### src/rtl/traffic_pkg.sv
// traffic_pkg: shared state encoding, lamp patterns and lamp decode for the
// two-road traffic controller.
`default_nettype none

package traffic_pkg;

  typedef enum logic [2:0] {
    G1    = 3'd0,
    Y1    = 3'd1,
    AR1   = 3'd2,
    G2    = 3'd3,
    Y2    = 3'd4,
    AR2   = 3'd5,
    NIGHT = 3'd6
  } state_t;

  // Lamp bit order is [green, red, yellow].
  localparam logic [2:0] L_GREEN  = 3'b100;
  localparam logic [2:0] L_RED    = 3'b010;
  localparam logic [2:0] L_YELLOW = 3'b001;
  localparam logic [2:0] L_OFF    = 3'b000;

  // Returns {light1, light2} for a given state and flash phase.
  function automatic logic [5:0] lamp_decode(input state_t s, input logic flash);
    logic [5:0] l;
    l = {L_RED, L_RED};
    case (s)
      G1:      l = {L_GREEN,  L_RED};
      Y1:      l = {L_YELLOW, L_RED};
      AR1:     l = {L_RED,    L_RED};
      G2:      l = {L_RED,    L_GREEN};
      Y2:      l = {L_RED,    L_YELLOW};
      AR2:     l = {L_RED,    L_RED};
      NIGHT:   l = {2'b00, flash, 2'b00, flash};
      default: l = {L_RED,    L_RED};
    endcase
    return l;
  endfunction

endpackage

`default_nettype wire

### src/rtl/phase_timer.sv
// phase_timer: loadable tick-enabled down-counter with a zero flag; it
// saturates at zero rather than wrapping.
`default_nettype none

module phase_timer #(
  parameter int                CNT_W   = 6,
  parameter logic [CNT_W-1:0]  RST_VAL = '0
) (
  input  logic             clk,
  input  logic             rst_n,
  input  logic             tick,
  input  logic             load,
  input  logic [CNT_W-1:0] load_val,
  output logic [CNT_W-1:0] count,
  output logic             zero
);

  assign zero = (count == '0);

  always_ff @(posedge clk or negedge rst_n) begin
    if (!rst_n) begin
      count <= RST_VAL;
    end else if (tick) begin
      if (load) begin
        count <= load_val;
      end else if (!zero) begin
        count <= count - CNT_W'(1);
      end
    end
  end

endmodule

`default_nettype wire

### src/rtl/traffic_ctrl_param.sv
// traffic_ctrl_param: two-road light controller with all-red clearance,
// road-1 green extension on an idle road 2, and flashing-yellow night mode.
`default_nettype none

module traffic_ctrl_param
  import traffic_pkg::*;
#(
  parameter int CNT_W    = 6,
  parameter int T_GREEN  = 25,
  parameter int T_YELLOW = 5,
  parameter int T_ALLRED = 2
) (
  input  logic             clk,
  input  logic             rst_n,
  input  logic             tick,
  input  logic             sensor2,
  input  logic             night_mode,
  output logic [2:0]       light1,
  output logic [2:0]       light2,
  output logic [CNT_W-1:0] count
);

  localparam int T_MAX = (2 ** CNT_W) - 1;

  if (T_GREEN < 1 || T_GREEN > T_MAX) begin : g_bad_green
    $error("T_GREEN must lie in 1..2^CNT_W-1");
  end
  if (T_YELLOW < 1 || T_YELLOW > T_MAX) begin : g_bad_yellow
    $error("T_YELLOW must lie in 1..2^CNT_W-1");
  end
  if (T_ALLRED < 1 || T_ALLRED > T_MAX) begin : g_bad_allred
    $error("T_ALLRED must lie in 1..2^CNT_W-1");
  end

  localparam logic [CNT_W-1:0] LD_GREEN  = CNT_W'(T_GREEN - 1);
  localparam logic [CNT_W-1:0] LD_YELLOW = CNT_W'(T_YELLOW - 1);
  localparam logic [CNT_W-1:0] LD_ALLRED = CNT_W'(T_ALLRED - 1);

  state_t           state;
  state_t           next_state;
  logic             flash;
  logic             next_flash;
  logic             load;
  logic [CNT_W-1:0] load_val;
  logic             zero;

  phase_timer #(
    .CNT_W   (CNT_W),
    .RST_VAL (LD_GREEN)
  ) u_timer (
    .clk      (clk),
    .rst_n    (rst_n),
    .tick     (tick),
    .load     (load),
    .load_val (load_val),
    .count    (count),
    .zero     (zero)
  );

  // Expiry gates every transition except leaving NIGHT, which only needs a tick.
  always_comb begin
    next_state = state;
    next_flash = flash;
    load       = 1'b0;
    load_val   = '0;
    if (tick) begin
      if (state == NIGHT) begin
        if (!night_mode) begin
          next_state = AR2;
          next_flash = 1'b0;
          load       = 1'b1;
          load_val   = LD_ALLRED;
        end else begin
          next_flash = ~flash;
        end
      end else if (zero) begin
        load = 1'b1;
        case (state)
          G1: begin
            if (sensor2) begin
              next_state = Y1;
              load_val   = LD_YELLOW;
            end else begin
              load = 1'b0;
            end
          end
          Y1: begin
            next_state = AR1;
            load_val   = LD_ALLRED;
          end
          AR1: begin
            if (night_mode) begin
              next_state = NIGHT;
              next_flash = 1'b1;
            end else begin
              next_state = G2;
              load_val   = LD_GREEN;
            end
          end
          G2: begin
            next_state = Y2;
            load_val   = LD_YELLOW;
          end
          Y2: begin
            next_state = AR2;
            load_val   = LD_ALLRED;
          end
          AR2: begin
            if (night_mode) begin
              next_state = NIGHT;
              next_flash = 1'b1;
            end else begin
              next_state = G1;
              load_val   = LD_GREEN;
            end
          end
          default: begin
            next_state = G1;
            next_flash = 1'b0;
            load_val   = LD_GREEN;
          end
        endcase
      end
    end
  end

  // Lamps are registered from the next state so they change cleanly on the edge.
  always_ff @(posedge clk or negedge rst_n) begin
    if (!rst_n) begin
      state  <= G1;
      flash  <= 1'b0;
      light1 <= L_GREEN;
      light2 <= L_RED;
    end else begin
      state            <= next_state;
      flash            <= next_flash;
      {light1, light2} <= lamp_decode(next_state, next_flash);
    end
  end

  a_green_exclusive : assert property (
    @(posedge clk) disable iff (!rst_n) !(light1[2] && light2[2])
  );

endmodule

`default_nettype wire

### config.mk
export PLATFORM = asap7
export DESIGN_NAME = traffic_ctrl_param
export DESIGN_NICKNAME = d
export VERILOG_FILES = /design/src/rtl/traffic_pkg.sv /design/src/rtl/phase_timer.sv /design/src/rtl/traffic_ctrl_param.sv
export SDC_FILE = /design/constraint.sdc
export NUM_CORES = 1
export LEC_CHECK = 0
export BUFFER_PORTS_ARGS = -buffer_cell BUFx2_ASAP7_75t_R
export CAP_MARGIN = 20
export CORE_MARGIN = 1
export CORE_UTILIZATION = 55
export CORNER = TC
export CTS_CLUSTER_SIZE = 24
export DETAILED_ROUTE_END_ITERATION = 8
export GPL_TIMING_DRIVEN = 0
export PLACE_DENSITY_LB_ADDON = 0.1
export SLEW_MARGIN = 40
export SYNTH_ARGS = -nofsm -noshare
export SYNTH_HDL_FRONTEND = slang
export SYNTH_SLANG_ARGS = --single-unit
### constraint.sdc
# times in ps, capacitances in fF
create_clock -name clk -period 850 [get_ports clk]
set_clock_uncertainty 20 [all_clocks]
set_input_delay 127.5 -clock clk [delete_from_list [all_inputs] [get_ports clk]]
set_output_delay 127.5 -clock clk [all_outputs]
set_load 3 [all_outputs]
# Word level (Yosys, flattened, before mapping)
# Index checks and enable logic that the tools add are counted.
dict set report word_totals {
  register_bits 16
}
dict set report classes {
  add_sub_neg 1
  n_eq_ne 11
  muxes 29
  bitwise_logic 1
  reduce_logical 7
}
# operator count
set op_table {}
lappend op_table {{$pmux 6 s5} 1}
lappend op_table {{$mux 3} 8}
lappend op_table {{$mux 6} 4}
lappend op_table {{$pmux 6 s4} 1}
lappend op_table {{$pmux 3 s6} 1}
lappend op_table {{$eq 3x3->1 const B} 5}
lappend op_table {{$mux 1} 12}
lappend op_table {{$eq 3x2->1 const B} 3}
lappend op_table {{$eq 3x1->1 const B} 2}
lappend op_table {{$logic_not 3->1} 2}
lappend op_table {{$logic_not 6->1} 1}
lappend op_table {{$sub 6x1->6 const B} 1}
lappend op_table {{$mux 5} 1}
lappend op_table {{$reduce_or 2->1} 2}
lappend op_table {{$reduce_or 4->1} 1}
lappend op_table {{$ne 2x2->1 const B} 1}
lappend op_table {{$pmux 1 s2} 1}
lappend op_table {{$reduce_and 2->1} 1}
lappend op_table {{$not 1->1} 1}

# Depth between registers and ports, before layout
dict set report logic_depth {
  word_depth 7
  ltp_mapped 7
  mapped_depth_nobuf 6
}

# Hierarchy
# From an unflattened synthesis, not the netlist that was laid out.
dict set report unflattened {
  hier_cells 135
  area_unflattened_um2 17.758
}
# mod n_inst cells_each area_per_inst_um2 seq_area_each_um2
set by_module_without_submodules {}
lappend by_module_without_submodules {traffic_ctrl_param 1 83 10.775 3.791}
lappend by_module_without_submodules {phase_timer 1 52 6.984 2.274}

# Worst setup path before layout
# No wires, ideal clock.
dict set report synth_path {
  path_kind {in2reg}
  startpoint {in tick}
  endpoint {reg light2[2]}
  arrival_time_ps 292.5
  required_ps 801.9
  setup_slack_ps 509.4
  stages 5
  n_path_buf 0
  path_cell_list {AND3x1 -> AND5x2 -> AOI211x1 -> INVx4 -> AND4x2}
}
dict set report synth_via {
  elab_chain_len 3
  elab_cells_between_ends 7
  classes_between {4 x eq/ne; 2 x mux; 1 x reduce/logical}
}
# element line
set synth_rtl {}
lappend synth_rtl {{from (decl)} traffic_ctrl_param.sv:15} ;# input logic tick,
lappend synth_rtl {{$mux 3 (*)} traffic_ctrl_param.sv:66} ;# if (tick) begin
lappend synth_rtl {{net next_state[1]} traffic_ctrl_param.sv:40} ;# state_t next_state;
lappend synth_rtl {{$eq 3x3->1, or another cell as far along} traffic_pkg.sv:27} ;# case (s)
lappend synth_rtl {{$pmux 6 s5 (*)} traffic_pkg.sv:27}
lappend synth_rtl {{to (signal assigned)} traffic_ctrl_param.sv:137} ;# {light1, light2} <= lamp_decode(next_state, next_flash);
lappend synth_rtl {{to (decl)} traffic_ctrl_param.sv:19} ;# output logic [2:0] light2,
# Mark *: on every way through the listed nets, which the timed path passes. The rest lies on a longest branch.
# A chain may end at the register's enable or synchronous reset.

# Worst setup path after layout
dict set report layout_path {
  startpoint {reg u_timer.count[2]}
  endpoint {out count[2]}
}
# element line
set layout_rtl {}
lappend layout_rtl {{from (decl)} phase_timer.sv:14} ;# output logic [CNT_W-1:0] count,
lappend layout_rtl {{from (signal assigned)} phase_timer.sv:25} ;# count <= load_val;
lappend layout_rtl {{from (signal assigned)} phase_timer.sv:27} ;# count <= count - CNT_W'(1);
lappend layout_rtl {{to (decl)} traffic_ctrl_param.sv:20} ;# output logic [CNT_W-1:0] count
# No word-level cell between the ends.

==> impl_metrics.py <==
metrics = {
    "global_routing": {
        "grt.overflow.total": 0,
        "grt_pass1_vias": 1054,
        "grt_usage": 0.06444,
        "grt_pass1_wl_um": 444,
        "grt_max_degree": 17,
    },
    "timing": {
        "worstMarginPinSlew_ps": 75.79,
        "setup_violations": 0,
        "period_share": 0.3752,
        "rsz0062_at_grt": "false",
        "fin_tns_setup_ps": 0,
        "final_max_slew_viol_count": 0,
        "post-route-min-period_ps": 319.0,
        "relSlewSlack": 0.7632,
        "max_freq_ghz": 3.135,
        "hold_viol_final": 0,
    },
    "cts": {
        "cts_buffers": 3,
        "clockRootBuffer": "BUFx2",
        "cts_tree": "built",
        "postCtsHoldBufs": 0,
        "post-cts-setup-buffer-count": 0,
        "clock-sinks": 16,
        "ctsResizeCount": 0,
        "cts_buffer_depth": 2,
        "cts_max_level": 1,
        "insertion_delay_ps": 43,
        "clk_pin_slew_ps": 28,
    },
    "logic_synthesis": {
        "synth_seq_cells": 16,
        "netlist_instances": 118,
        "yosysWarnings": 1,
        "netlist_area_um2": 15.83,
        "avgSynthCellArea_um2": 0.1342,
        "ys_seq_area_frac": 0.3831,
        "netlist-cell-type-count": 30,
    },
    "worst_setup_path": {
        "critPathRequiredTime_ps": 703,
        "arrival_ps": 171,
        "cp-startpoint": "u_timer.count[2]",
        "startpoint_type": "register",
        "endpoint_kind": "output pin",
        "timing.rr.start": "state[2]",
        "worstSetupPathType": "reg -> out",
        "path_max_fanout": 5,
    },
    "power": {
        "p_leak_nw": 12.71,
        "ir_drop_uv": 3488,
        "p_per_area_mw_per_mm2": 7505,
    },
    "final_layout": {
        "final_area_um2": 19.16,
        "syn2layout_area_growth_pct": 20.99,
        "nets": 159,
        "final_cells": 191,
        "drive_gt1_frac": 0.3529,
        "antenna-diode-count": 0,
    },
    "run": {
        "cap_violations": 0,
    },
    "routing": {
        "drt-vias-per-instance": 6.246,
        "drt-m2-wl_um": 93,
        "m4WireLength_um": 34,
        "drtAntennaViolNets": 0,
        "wl_m3_um": 124,
        "first_pass_iters": 2,
        "vias": 1193,
        "drc_errors": 0,
        "wirelength_um": 260,
        "wl_per_cell_um": 1.361,
        "drt_iter0_drc": 25,
        "routed.top_layer": "M5",
    },
    "hold_path": {
        "hp-class": "reg -> reg",
        "hold_start": "u_timer.count[1]",
    },
    "floorplan": {
        "die_x_um": 7.365,
        "die_area_um2": 54.24,
        "start_util": 0.5832,
        "core_area_um2": 27.15,
        "die_height_um": 7.365,
        "rows": 19,
        "pin_count": 17,
    },
    "placement": {
        "gp_congestion": 0.4824,
        "placed_area_um2": 18.76,
        "io_buffers": 16,
        "dpl.cell_count": 187,
        "hpwl_um": 210.9,
    },
    "run_status": {
        "outcome": "finished, final reports clean",
    },
}
-- synth_stat cells (all sizes together) --
master	count	area share
NAND2	5	0.028
NOR3	1	0.010
OR2	2	0.011
OA211	6	0.044
AO221	2	0.019
AOI22	1	0.0092
AND3	8	0.044
DFFASRHQN	16	0.38
AND5	1	0.018
OA31	1	0.014
AO21	7	0.039
OA21	5	0.032
NOR2	3	0.020
AND2	6	0.033
INV	22	0.064
AO31	2	0.029
BUF	5	0.029
NAND3	1	0.010
OR3	5	0.028
AOI21	4	0.029
AOI211	2	0.022
OAI21	1	0.0074
TIEHI	1	0.0028
AND4	11	0.074
-- power breakdown --
| group | switching [W] | leakage, nW | internal [W] | total [W] |
|---|---|---|---|---|
| clock | 0.00000687 | 0.443 | 0.00000756 | 0.0000144 |
| combinational | 0.0000506 | 9.61 | 0.0000387 | 0.0000893 |
| sequential | 0.00000653 | 2.65 | 0.0000335 | 0.0000400 |
-- worst paths after layout --
path                       slack [ps]  cells past startpoint          endpoint
setup / recovery                  531                      2          count[2]
setup reg to reg                  531                      5         light1[0]
max in group asynchronous         697                      1         light1[2]
min in group asynchronous          66                      1  u_timer.count[0]
hold reg to reg                    59                      2  u_timer.count[1]
hold / removal                     59                      2  u_timer.count[1]
-- flip-flops by register name, indices dropped and copies added (netlist names) --
register       count
state              3
flash              1
light2             3
u_timer.count      6
light1             3
-- cells in the final DEF, fill, tap and decap left out, types with 3 or more instances in the layout --
cell type and instances:
AND3x1 8, INVx1 21, AND4x2 3, NAND2x1 5
AO21x1 7, AND2x2 6, OR3x1 5, DFFASRHQNx1 16
OA211x2 6, AOI21x1 4, TIEHIx1 16, BUFx2 22
AND4x1 8, OA21x2 5
-- per-layer routing --
layer	vias up	track usage
M1	466	-
M2	633	0.1541
M3	82	0.1204
M4	12	0.02254
M5	0	0.01975
M6	0	0
M7	-	0
-- final cells by class --
type | instances | area, um2
plain buffers | 5 | 0.4520
clock buffers | 4 | 0.3937
fillers | 162 | 7.990
inverters | 22 | 1.006
multi-input cells | 74 | 8.267
flip-flops and latches | 16 | 6.065
well taps | 38 | 1.108
tie cells | 16 | 0.6998
repair buffers | 16 | 1.166
-- stage by stage --
step / power [W] / utilization / hold WS (ps) / worst slack (ps)
detailed placement: 0.0001302 / 0.6912 / 59.87 / 481.4
global route: 0.0001493 / 0.7057 / 61.90 / 523.5
floorplan: 0.0001152 / - / 58.00 / 509.4
CTS: 0.0001443 / 0.7057 / 58.73 / 530.4
global placement: 0.0001291 / 0.6912 / 57.78 / 482.4
finish: 0.0001438 / 0.7057 / 58.97 / 531.0
-- kinds of logic after synthesis --
| group | count (synthesis) | synth area share |
|---|---|---|
| flip-flops | 16 | 0.3831 |
| other | 1 | 0.002762 |
| buffers and inverters | 27 | 0.09208 |
| AO/OA/AOI/OAI | 31 | 0.2459 |
| AND/OR/NAND/NOR | 43 | 0.2762 |
-- worst max-delay path, stage by stage, from the launching register on --
cell and delay, ps:
DFFASRHQNx1 79, INVx1 21, BUFx2 27
No activity file was read; power rests on OpenSTA's default activity.
